--- config.mk ---
export PLATFORM = ihp-sg13g2
export DESIGN_NAME = demux_1_n_transfer
export DESIGN_NICKNAME = d
export VERILOG_FILES = /design/src/rtl/demux_1_n_transfer.sv
export SDC_FILE = /design/constraint.sdc
export NUM_CORES = 1
export LEC_CHECK = 0
export ABC_AREA = 1
export ABC_CLOCK_PERIOD_IN_PS = 880
export BUFFER_PORTS_ARGS = -buffer_cell sg13g2_buf_2
export CORE_AREA = 20 20 201 204
export DETAILED_ROUTE_END_ITERATION = 10
export DIE_AREA = 0 0 221 224
export GPL_ROUTABILITY_DRIVEN = 0
export HOLD_SLACK_MARGIN = 0.15
export PLACE_DENSITY = 0.77
export SLEW_MARGIN = 20
export SYNTH_ARGS = -nofsm -noshare
export SYNTH_HDL_FRONTEND = slang
export SYNTH_SLANG_ARGS = --single-unit
--- constraint.sdc ---
create_clock -name clk_i -period 0.88 [get_ports clk_i]
set_input_delay 0.22 -clock clk_i [delete_from_list [all_inputs] [get_ports clk_i]]
set_output_delay 0.22 -clock clk_i [all_outputs]
set_load 0.01 [all_outputs]
--- src/rtl/demux_1_n_transfer.sv ---
// Gather buffer: distributes a serial stream of signed transfer words into
// LEN_TRANSFER registered lanes and holds the full frame until released.
module demux_1_n_transfer #(
    parameter int I_WIDTH            = 8,
    parameter int F_WIDTH            = 8,
    parameter int LEN_TRANSFER       = 10,
    parameter int MAX_LEN_TRANSFER   = 10,
    parameter int SEL_DEMUX_TR_WIDTH = $clog2(MAX_LEN_TRANSFER)
) (
    input  logic                                 clk_i,
    input  logic                                 rst_n_i,
    input  logic signed [I_WIDTH+F_WIDTH-1:0]    tr_data_i,
    input  logic                                 tr_vld_i,
    output logic                                 tr_rdy_o,
    input  logic [SEL_DEMUX_TR_WIDTH-1:0]        sel_demux_tr_i,
    input  logic                                 sel_demux_tr_ld_i,
    input  logic                                 sel_demux_tr_rst_i,
    input  logic                                 release_i,
    output logic [SEL_DEMUX_TR_WIDTH-1:0]        sel_demux_tr_o,
    output logic signed [I_WIDTH+F_WIDTH-1:0]    tr_data_o [0:LEN_TRANSFER-1],
    output logic [LEN_TRANSFER-1:0]              lane_vld_o,
    output logic                                 full_o,
    output logic                                 done_o,
    output logic                                 err_o
);

    localparam logic [SEL_DEMUX_TR_WIDTH-1:0] LAST_LANE = SEL_DEMUX_TR_WIDTH'(LEN_TRANSFER - 1);

    typedef enum logic {
        FILL,
        HOLD
    } state_t;

    state_t                  state;
    logic                    accept;
    logic                    ld_ok;
    logic                    frame_done;
    logic [LEN_TRANSFER-1:0] wr_onehot;

    assign tr_rdy_o = (state == FILL);
    assign accept   = tr_vld_i & tr_rdy_o;
    assign ld_ok    = (sel_demux_tr_i <= LAST_LANE);

    always_comb begin
        wr_onehot = '0;
        for (int i = 0; i < LEN_TRANSFER; i++) begin
            if (sel_demux_tr_o == SEL_DEMUX_TR_WIDTH'(i)) wr_onehot[i] = 1'b1;
        end
    end

    // A frame completes when this accept fills the last missing lane; a
    // simultaneous release drops the word, so it can never complete a frame.
    assign frame_done = accept & ~release_i & (&(lane_vld_o | wr_onehot));

    always_ff @(posedge clk_i or negedge rst_n_i) begin
        if (!rst_n_i) begin
            state          <= FILL;
            sel_demux_tr_o <= '0;
            lane_vld_o     <= '0;
            full_o         <= 1'b0;
            done_o         <= 1'b0;
            err_o          <= 1'b0;
            for (int i = 0; i < LEN_TRANSFER; i++) tr_data_o[i] <= '0;
        end else begin
            done_o <= 1'b0;
            if (release_i) begin
                // Lane data is deliberately kept; only the bookkeeping clears.
                state          <= FILL;
                sel_demux_tr_o <= '0;
                lane_vld_o     <= '0;
                full_o         <= 1'b0;
                err_o          <= 1'b0;
            end else begin
                if (accept) begin
                    for (int i = 0; i < LEN_TRANSFER; i++) begin
                        if (wr_onehot[i]) tr_data_o[i] <= tr_data_i;
                    end
                    lane_vld_o <= lane_vld_o | wr_onehot;
                end
                if (frame_done) begin
                    state  <= HOLD;
                    full_o <= 1'b1;
                    done_o <= 1'b1;
                end
                // The write above used the old pointer; load/clear beat the increment.
                if (sel_demux_tr_rst_i) begin
                    sel_demux_tr_o <= '0;
                end else if (sel_demux_tr_ld_i && ld_ok) begin
                    sel_demux_tr_o <= sel_demux_tr_i;
                end else if (sel_demux_tr_ld_i) begin
                    err_o <= 1'b1;
                end else if (accept) begin
                    sel_demux_tr_o <= (sel_demux_tr_o == LAST_LANE) ? '0 : sel_demux_tr_o + 1'b1;
                end
            end
        end
    end

endmodule
Word-level counts from Yosys, hierarchy flattened
Index checks and enable logic that the tools add are counted.
{"block": "classes", "add_sub_neg": 1, "magnitude_cmp": 1, "n_eq_ne": 12, "n_mux": 26, "n_bitwise": 6, "n_reduce_logical": 19}
{"cell": "$reduce_and A3 Y1", "n": 11}
{"cell": "$mux W4", "n": 6}
{"cell": "$mux W10", "n": 2}
{"cell": "$mux W1", "n": 18}
{"cell": "$eq A4 B3 Y1 const B", "n": 4}
{"cell": "$or A10 B10 Y10", "n": 1}
{"cell": "$reduce_and A10 Y1", "n": 1}
{"cell": "$eq A4 B2 Y1 const B", "n": 2}
{"cell": "$eq A4 B4 Y1 const B", "n": 2}
{"cell": "$reduce_bool A2 Y1", "n": 3}
{"cell": "$add A4 B1 Y4 const B", "n": 1}
{"cell": "$eq A4 B1 Y1 const B", "n": 1}
{"cell": "$le A4 B4 Y1 const B", "n": 1}
{"cell": "$logic_not A4 Y1", "n": 1}
{"cell": "$ne A4 B1 Y1 const B", "n": 1}
{"cell": "$reduce_bool A4 Y1", "n": 1}
{"cell": "$and A1 B1 Y1", "n": 3}
{"cell": "$ne A2 B1 Y1 const B", "n": 1}
{"cell": "$ne A2 B2 Y1 const B", "n": 1}
{"cell": "$not A1 Y1", "n": 2}
{"cell": "$reduce_and A2 Y1", "n": 1}
{"cell": "$logic_and A1 B1 Y1", "n": 1}
{"block": "word_totals", "ff_bits": 177, "in_bits": 26, "output_inout_bits": 178, "word_cells": 80}

Longest topological paths before layout
Gate-level depths: netlist of run 1.
{"block": "depth", "ltp_word": 7, "depth_mapped": 9, "mapped_depth_nobuf": 9}

Worst setup path after synthesis of run 1
No wires, ideal clock.
{"block": "synth_path", "kind": "register to register", "start": "reg sel_demux_tr_o[2]", "end": "reg tr_data_o[34] (netlist bit)", "t_arrival_ns": 0.821, "required_time_ns": 0.754, "path_slack_ns": -0.067, "stages_incl_launch_ff": 9, "path_buffers": 1, "path_cell_list": "dfrbpq_1 -> inv_4 -> nor2_2 -> nand2_2 -> inv_2 -> nand2_2 -> buf_8 -> nand2_2 -> o21ai_1"}
{"block": "synth_between", "elab_chain_cells": 3}
{"element": "from (decl)", "line": "19", "rtl": "output logic [SEL_DEMUX_TR_WIDTH-1:0] sel_demux_tr_o,"}
{"element": "from (signal assigned)", "line": "89", "rtl": "sel_demux_tr_o <= sel_demux_tr_i;"}
{"element": "from (signal assigned)", "line": "93", "rtl": "sel_demux_tr_o <= (sel_demux_tr_o == LAST_LANE) ? '0 : sel_demux_tr_o + 1'b1;"}
{"element": "$eq A4 B3 Y1", "line": "47", "rtl": "if (sel_demux_tr_o == SEL_DEMUX_TR_WIDTH'(i)) wr_onehot[i] = 1'b1;"}
{"element": "$mux W1", "line": "47"}
{"element": "$reduce_and A3 Y1 (no line)"}
{"element": "to (signal, indexed assignment)", "line": "76", "rtl": "if (wr_onehot[i]) tr_data_o[i] <= tr_data_i;"}
{"element": "to (decl)", "line": "20", "rtl": "output logic signed [I_WIDTH+F_WIDTH-1:0] tr_data_o [0:LEN_TRANSFER-1],"}
No other way between the ends.
A chain may end at the register's enable or synchronous reset.

Worst setup path in the final report of run 1
{"block": "layout_path", "start": "reg sel_demux_tr_o[0]", "end": "reg state"}
{"block": "layout_between", "elab_chain_cells": 6}
{"element": "$eq A4 B1 Y1 (tied with other cells)", "line": "47"}
{"element": "$mux W1", "line": "47"}
{"element": "$or A10 B10 Y10 *", "line": "53", "rtl": "assign frame_done = accept & ~release_i & (&(lane_vld_o | wr_onehot));"}
{"element": "$reduce_and A10 Y1 *", "line": "53"}
{"element": "$and A1 B1 Y1 *", "line": "53"}
{"element": "$reduce_bool A2 Y1 (no line) *"}
{"element": "to (signal assigned)", "line": "57", "rtl": "state <= FILL;"}
{"element": "to (signal assigned)", "line": "68", "rtl": "state <= FILL;"}
{"element": "to (signal assigned)", "line": "81", "rtl": "state <= HOLD;"}
{"element": "to (decl)", "line": "34", "rtl": "state_t state;"}
Mark *: on every way between the ends. The rest lies on a longest branch, timed or not.

==> results of run 1 <==
worst register-to-register path, delay by kind of cell, from the launching register on:
family,cells,stage delay (ps)
buffers and inverters,2,160
AND/OR/NAND/NOR,6,560
flip-flops,1,220
AO/OA/AOI/OAI,1,80
routing by layer:
metal   up-vias  GRT usage  routed length, µm
Metal4        0    0.00875               2730
Metal3      349      0.158              18000
Metal2     3705      0.274              23800
Metal5        -          0                  0
Metal1     3555          -                  -
area by class of cell:
class	instances	area share
Sequential cell	177	0.382
Inverter	39	0.0104
Timing Repair Buffer	599	0.377
Clock buffer	49	0.0645
Multi-Input combinational cell	409	0.162
Clock inverter	15	0.00350
state kept, by name (all words and copies together) (netlist names):
register / cells
tr_data_o: 160
lane_vld_o: 10
sel_demux_tr_o: 4
done_o: 1
err_o: 1
state: 1
through the flow:
step                      cells  worst slack [ps]  hold WS, ps  total power [W]
after floorplan             666             -27.6          292           0.0137
after global placement      998              -258          275           0.0152
after detailed placement   1000              -268          278           0.0153
after CTS                  1211              -159         80.5           0.0245
after global routing       1288              -327          133           0.0261
final                      1288              -262          169           0.0254
worst max path at each step:
stage / slack [ps] / to / cells after the start
2_1_floorplan: -30 / tr_data_o[119] / 6
3_3_place_gp: -260 / tr_data_o[87] / 9
3_5_place_dp: -270 / tr_data_o[88] / 7
4_1_cts: -160 / state / 9
5_1_grt: -330 / state / 9
6_report: -260 / state / 9
cells in the final DEF, fill, tap and decap left out, drive strengths merged:
master	instances
nand3b	1
nand2	200
nand3	9
a21oi	2
nor2b	3
buf	643
dfrbpq	177
nand2b	1
o21ai	177
nor2	12
inv	54
dlygate4sd3	5
nor3	3
xnor2	1
power by group:
part / switching [W] / internal (W)
combinational: 0.00170 / 0.00243
sequential: 0.000566 / 0.0125
clock: 0.00277 / 0.00545
logic make-up after synthesis:
group | share of synthesized area
AND/OR/NAND/NOR | 0.139
flip-flops | 0.671
XOR/XNOR | 0.00112
AO/OA/AOI/OAI | 0.126
buffers and inverters | 0.0634
timing repair:
action	CTS	global route
setup buffers	146	80
pin swaps	8	17
resized for setup	275	130
endpoints found under the hold margin	7	4
hold buffers	4	1
setup endpoints to repair	343	353
==> impl_metrics.toml, run 1 <==
[outcome]
status = "finished, violations left"
failed_checks = "max-fanout violations, negative setup slack"

[sta]
max_freq_ghz = 0.876
slew_at_the_pin_closest_to_its_max_slew_limit_ps = 243
final.period_utilization = 1.30
slew_violations = 0
fin_skew_ps = 7.11
rsz0062_at_grt = "true"
timing.final.ws_setup_ps = -262
setup_total_negative_slack_ps = -28710
max_slew_margin = 0.903
timing.final.crit_period_ps = 1140
setup-violations-final = 189
drv_fanout = 1
final-hold-violation-count = 0

[synth]
most_frequently_used_cell_type_in_the_post_synthesis_netlist = "nand2_1"
ys_top_cells_by_count = "182 x nand2_1, 177 x dfrbpq_1, 177 x o21ai_1"
synth_area_per_cell_um2 = 19.4
netlist_instances = 666
synth-seq-area-share = 0.671
synth_top_cell_by_area = "dfrbpq_1"
ys_top_cells_by_area = "dfrbpq_1 67%, o21ai_1 12%, nand2_1 10%"
mappedNetlistNets = 692
synth.top_cell.area_share = 0.671
ys_seq_elements = 177
netlist_area_before_placement_um2 = 12900
post_synth_num_cell_types = 21
synth-main-ff-cell = "dfrbpq_1"
synth_warnings = 1

[setup_path]
worstSetupStartpoint = "sel_demux_tr_o[0]"
cp.buffers_inverters = 2
regToRegSetupSlack_ps = -260
critical-path-max-stage-delay_ps = 220
critical_path_rt_ps = 1120
cpMaxStageDelayCell = "dfrbpq_2"
worst_setup_path_start_kind = "flop"
cp_cell_sequence = "inv_2 > nor2_2 > nand2_1 > nand2_1 > nand2_1 > nor2_2 > nand3_1 > buf_4 > a21oi_1"
timing.critical_path.fanout_max = 5
critical_path.reg2reg.startpoint = "sel_demux_tr_o[0]"
cpMostUsedCell = "nand2_1"
crit_family = "simple AND/OR/NAND/NOR gates"
r2r_cells = 9
critPathArrivalTime_ps = 1390
worst_r2r_endpoint = "state"
endpoint_kind = "flop"
critPathKind = "reg -> reg"

[cells_and_area]
layout.cell_area.non_filler_um2 = 23300
area_delta_synth_final_pct = 80.2
sequential_cell_area_um2 = 8900
area_used_by_multi_input_combinational_logic_um2 = 3780
drive_above_1_share = 0.498
antenna-diode-count = 0
final_core_util = 0.727
layout.filler_cells = 1214
num-nets-final = 1301

[clock_tree]
clkSinkCount = 177
tritoncts = "built"
worst_skew_pair.late_latency_ps = 370
clockRootBuffer = "buf_8"
tritoncts.num_buffers = 49
buffer_levels_on_the_longest_clock_path = 3
cts.htree.levels = 5
clk_pin_slew_ps = 30

[grt]
globalRouteOverflowTotal = 0
grt_max_degree = 17
grt_antenna_before_repair = 0
grt_pass1_wl_um = 57900
first_global_vias = 7147
grt_use_total = 0.107

[detailed_routing]
antenna_left = 0
routed_wirelength_um = 44600
drt_pass1_iterations = 5
dr.first_iter.drc_count = 556
route.detailed.vias_per_inst = 5.91
routed_wire_length_per_instance_um = 34.6
drcViolationCount = 0
via_count = 7609

[pwr]
power.ir.vdd_worst_mv = 20.6
power.density_cell_area_nw_per_um2 = 1090
cellLeakagePower_nw = 859

[worst_hold_path]
hold-path-cell-count = 5
min_delay_worst_endpoint = "err_o"
hp-class = "in -> reg"
hold_path_startpoint = "sel_demux_tr_rst_i"

[floorplanning]
design.die.area_um2 = 49500
num_rows = 47
core_area_um2 = 32100
starting_density_of_the_core = 0.403
die-height_um = 224
dieWidth_um = 221
well_taps = 0
ioPinCount = 204

[placed_design]
dpl-instance-area_um2 = 16400
placement.io_buffers = 203
hpwlAfterDp_um = 27200

[flow_run]
maxCapViolations = 0
Power figures use the tool's default switching activity.
==> run 2: changes to the inputs <==
--- a/config.mk
+++ b/config.mk
@@ -8,12 +8,13 @@
 export ABC_AREA = 1
 export ABC_CLOCK_PERIOD_IN_PS = 880
 export BUFFER_PORTS_ARGS = -buffer_cell sg13g2_buf_2
+export CAP_MARGIN = 20
 export CORE_AREA = 20 20 201 204
 export DETAILED_ROUTE_END_ITERATION = 10
 export DIE_AREA = 0 0 221 224
 export GPL_ROUTABILITY_DRIVEN = 0
 export HOLD_SLACK_MARGIN = 0.15
-export PLACE_DENSITY = 0.77
+export PLACE_DENSITY = 0.73
 export SLEW_MARGIN = 20
 export SYNTH_ARGS = -nofsm -noshare
 export SYNTH_HDL_FRONTEND = slang
==> impl_metrics.toml, run 2 (synthesis results as in run 1) <==
[cells_and_area]
largest-register = "tr_data_o"
drive_above_1_share = 0.495
area_delta_synth_final_pct = 80.1
reg_top3 = "tr_data_o (160), lane_vld_o (10), sel_demux_tr_o (4)"
mostFrequentLayoutCell = "buf_1"
final_cell_mix = "261 x buf_1, 214 x buf_8, 177 x o21ai_1, 127 x dfrbpq_2, 124 x buf_2"
antenna-diode-count = 0
layout.filler_cells = 1245
largest_register_ff_count = 160
num-nets-final = 1312

[pwr]
seq_power_share = 0.514
fin_total_pwr_w = 0.0255
internal_power_w = 0.0204
power.share.combinational = 0.161
power.share.switching = 0.200
power.density_cell_area_nw_per_um2 = 1090
power.switching_w = 0.00508
cellLeakagePower_nw = 855
power.ir.vdd_worst_mv = 26.6
clock_power_share = 0.325

[outcome]
status = "finished, violations left"
failed_checks = "max-fanout violations, negative setup slack"

[sta]
rsz0062_at_grt = "true"
setup_total_negative_slack_ps = -30430
final.period_utilization = 1.35
max_slew_margin = 0.892
fin_skew_ps = 7.31
slew_at_the_pin_closest_to_its_max_slew_limit_ps = 270
max_freq_ghz = 0.843
drv_fanout = 1
timing.final.ws_setup_ps = -306
setup-violations-final = 191
timing.final.crit_period_ps = 1190
slew_violations = 0
final-hold-violation-count = 0

[grt]
globalRouteOverflowTotal = 0
grt_max_degree = 17
grt_use_total = 0.104
grt_pass1_wl_um = 56500
first_global_vias = 7062
grt_antenna_before_repair = 0

[flow_run]
maxCapViolations = 0

[clock_tree]
clkSinkCount = 177
buffer_levels_on_the_longest_clock_path = 3
tritoncts = "built"
clockRootBuffer = "buf_8"
cts.htree.levels = 5
worst_skew_pair.late_latency_ps = 370
tritoncts.num_buffers = 49
clk_pin_slew_ps = 30

[setup_path]
critPathKind = "reg -> reg"
endpoint_kind = "flop"
critical_path_rt_ps = 1100
timing.critical_path.fanout_max = 6
worst_setup_path_start_kind = "flop"
critPathArrivalTime_ps = 1410

[floorplanning]
ioPinCount = 204
core_area_um2 = 32100
starting_density_of_the_core = 0.403
die-height_um = 224
design.die.area_um2 = 49500
num_rows = 47
well_taps = 0
dieWidth_um = 221

[detailed_routing]
drcViolationCount = 0
antenna_left = 0
routed_wirelength_um = 43400
drt_pass1_iterations = 4
routed_wire_length_per_instance_um = 33.4
route.detailed.vias_per_inst = 5.66
dr.first_iter.drc_count = 412
via_count = 7355

[placed_design]
hpwlAfterDp_um = 26800
placement.io_buffers = 203

[worst_hold_path]
hp-class = "in -> reg"
## run 2: cell type report
cell class	count	area, µm²	area share
Inverter	39	252	0.0108
Sequential cell	177	8900	0.382
Timing Repair Buffer	610	8770	0.377
Clock inverter	15	81.6	0.00351
Multi-Input combinational cell	409	3770	0.162
Clock buffer	49	1500	0.0646
## run 2: repair_timing
action	in CTS	in global routing
hold endpoints to repair	8	0
setup endpoints to repair	345	354
hold buffers	8	0
resized for setup	262	150
setup buffers	161	77
pin swaps	16	26
## run 2: final timing paths
check | startpoint | slack (ps) | depth (start not counted) | end
min in group asynchronous | rst_n_i | 200 | 3 | tr_data_o[147]
setup reg to reg | sel_demux_tr_o[0] | -310 | 7 | tr_data_o[26]
hold reg to reg | tr_data_o[123] | 290 | 2 | tr_data_o[123]
setup / recovery | sel_demux_tr_o[0] | -310 | 7 | tr_data_o[26]
max in group asynchronous | rst_n_i | 40 | 4 | tr_data_o[60]
hold / removal | tr_data_i[12] | 170 | 4 | tr_data_o[140]
## run 2: power by group through the flow
stage               registers, W  logic (W)  clock network, W
finish                    0.0131    0.00410           0.00828
global route              0.0131    0.00439           0.00864
CTS                       0.0129    0.00346           0.00816
detailed placement        0.0129    0.00239                 0
global placement          0.0128    0.00232                 0
floorplan                 0.0130   0.000661                 0
## run 2: stage by stage
| step | worst slack (ps) | utilization | std cells | hold slack (ps) | area (µm²) |
|---|---|---|---|---|---|
| after global placement | -207 | 0.511 | 999 | 275 | 16400 |
| after global routing | -383 | 0.726 | 1299 | 174 | 23300 |
| after CTS | -148 | 0.670 | 1230 | 154 | 21500 |
| after floorplan | -27.6 | - | 666 | 292 | 13300 |
| after detailed placement | -262 | 0.511 | 1000 | 279 | 16400 |
| final | -306 | 0.726 | 1299 | 168 | 23300 |
## run 2: layer usage
metal / global-route usage / wire [µm]
Metal5: 0 / 47
Metal4: 0.00971 / 2820
Metal3: 0.158 / 17400
Metal2: 0.261 / 23100
## run 2: worst max-delay path, stage by stage, from the launching register on
cell and delay (ps):
dfrbpq_2 210, buf_1 90, nor2_2 130, buf_1 110, nand3_1 130, buf_8 140
buf_4 90, o21ai_1 130
==> run 3: changes to the inputs <==
--- a/config.mk
+++ b/config.mk
@@ -15,6 +15,7 @@
 export GPL_ROUTABILITY_DRIVEN = 0
 export HOLD_SLACK_MARGIN = 0.15
 export PLACE_DENSITY = 0.73
+export SETUP_SLACK_MARGIN = 0.2
 export SLEW_MARGIN = 20
 export SYNTH_ARGS = -nofsm -noshare
 export SYNTH_HDL_FRONTEND = slang
==> impl_metrics.toml, run 3 (synthesis results as in run 1) <==
[pwr]
power.density_cell_area_nw_per_um2 = 1130
cellLeakagePower_nw = 890
power.ir.vdd_worst_mv = 18.0

[detailed_routing]
route.metal4.wl_um = 2270
metal3_length_um = 17300
routed_wirelength_um = 41900
route.detailed.vias_per_inst = 5.78
routed_wire_length_per_instance_um = 32.8
drcViolationCount = 0
antenna_left = 0
route.layer.metal2.wl_um = 22300
dr.first_iter.drc_count = 480
via_count = 7376
drt_pass1_iterations = 5

[cells_and_area]
mostFrequentLayoutCell = "buf_1"
area_delta_synth_final_pct = 72.5
reg_top3 = "tr_data_o (160), lane_vld_o (10), sel_demux_tr_o (4)"
largest_register_ff_count = 160
num-nets-final = 1290
final_cell_mix = "246 x buf_1, 188 x buf_8, 177 x o21ai_1, 147 x nand2_1, 142 x buf_2"
largest-register = "tr_data_o"
final_core_util = 0.696
layout.filler_cells = 1319
antenna-diode-count = 0
area_used_by_multi_input_combinational_logic_um2 = 3600
sequential_cell_area_um2 = 8870
instances_no_fill = 1277
drive_above_1_share = 0.451

[sta]
fin_skew_ps = 10.0
timing.final.crit_period_ps = 1180
drv_fanout = 1
setup-violations-final = 189
final.period_utilization = 1.35
max_freq_ghz = 0.845
timing.final.ws_setup_ps = -304
rsz0062_at_grt = "true"
slew_at_the_pin_closest_to_its_max_slew_limit_ps = 210
slew_violations = 0
max_slew_margin = 0.916
final-hold-violation-count = 0

[grt]
globalRouteOverflowTotal = 0
grt_max_degree = 17
grt_use_total = 0.0997
grt_pass1_wl_um = 54000
first_global_vias = 6834
grt_antenna_before_repair = 0

[setup_path]
crit_family = "buffers and inverters"
cpMaxStageDelayCell = "dfrbpq_2"
timing.critical_path.fanout_max = 7
critical_path.reg2reg.startpoint = "state"
critPathKind = "reg -> reg"
cp_cell_sequence = "nor3_2 > buf_8 > buf_8 > buf_1 > nand2_2 > buf_8 > buf_16 > o21ai_1"
critical_path_rt_ps = 1100
worstSetupStartpoint = "state"
cpMostUsedCell = "buf_8"
critical-path-max-stage-delay_ps = 190
endpoint_kind = "flop"
cp.buffers_inverters = 5
critPathArrivalTime_ps = 1400
worst_setup_path_start_kind = "flop"

[floorplanning]
die-height_um = 224
design.die.area_um2 = 49500
ioPinCount = 204
dieWidth_um = 221
core_area_um2 = 32100
well_taps = 0
starting_density_of_the_core = 0.403
num_rows = 47

[worst_hold_path]
hp-class = "in -> reg"
hold_path_startpoint = "sel_demux_tr_rst_i"

[clock_tree]
cts.htree.levels = 5
clkSinkCount = 177
hold_bufs_at_cts = 5
worst_skew_pair.late_latency_ps = 380
tritoncts.num_buffers = 49
clockRootBuffer = "buf_8"
buffer_levels_on_the_longest_clock_path = 3
tritoncts = "built"
clk_pin_slew_ps = 30

[flow_run]
maxCapViolations = 0

[placed_design]
hpwlAfterDp_um = 26500
dp.cells = 988
placement.io_buffers = 203
pre_cts_slack_ps = -397

[outcome]
status = "finished, violations left"
failed_checks = "max-fanout violations, negative setup slack"
run 3: worst register-to-register path: cells and delay by family (launching register included):
kind / cells / stage delay [ps]
buf+inv: 5 / 470
flops: 1 / 190
compound gates: 1 / 160
simple gates: 2 / 210
run 3: through the flow:
| stage | hold slack (ps) | TNS [ps] | cell area [µm²] | power (W) |
|---|---|---|---|---|
| 3_5_place_dp | 279 | -36030 | 16200 | 0.0152 |
| 5_1_grt | 68.4 | -49070 | 22300 | 0.0258 |
| 4_1_cts | 41.3 | -23010 | 20400 | 0.0242 |
| 2_1_floorplan | 291 | -1900 | 13100 | 0.0137 |
| 6_report | 77.7 | -30250 | 22300 | 0.0251 |
| 3_3_place_gp | 276 | -33540 | 16200 | 0.0151 |
run 3: layout make-up:
type	count	area share
Multi-Input combinational cell	409	0.161
Clock buffer	49	0.0674
Sequential cell	177	0.398
Clock inverter	15	0.00366
Inverter	39	0.0107
Timing Repair Buffer	588	0.359
run 3: final timing paths:
| path | endpoint | slack (ps) | cells past startpoint |
|---|---|---|---|
| hold reg to reg | tr_data_o[86] | 290 | 2 |
| min in group asynchronous | tr_data_o[53] | 180 | 2 |
| hold / removal | err_o | 80 | 4 |
| setup reg to reg | tr_data_o[47] | -300 | 8 |
| setup / recovery | tr_data_o[47] | -300 | 8 |
| max in group asynchronous | tr_data_o[88] | 380 | 3 |
run 3: repair_timing:
action | 4_1_cts | 5_1_grt
gates resized for setup | 172 | 166
pin swaps | 11 | 17
setup buffers | 157 | 65
endpoints found under the hold margin | 7 | 1
setup endpoints to repair | 354 | 357
run 3: routing by layer:
metal   up-vias  share of wire  GRT usage
Metal5        -        0.00048          0
Metal1     3530              -          -
Metal4        2          0.054    0.00157
Metal3      350           0.41      0.155
Metal2     3494           0.53      0.252
run 3: where the power goes:
part           switching [W]  internal (W)
sequential          0.000496        0.0125
clock                0.00271       0.00544
combinational        0.00170       0.00225
total                0.00491        0.0202
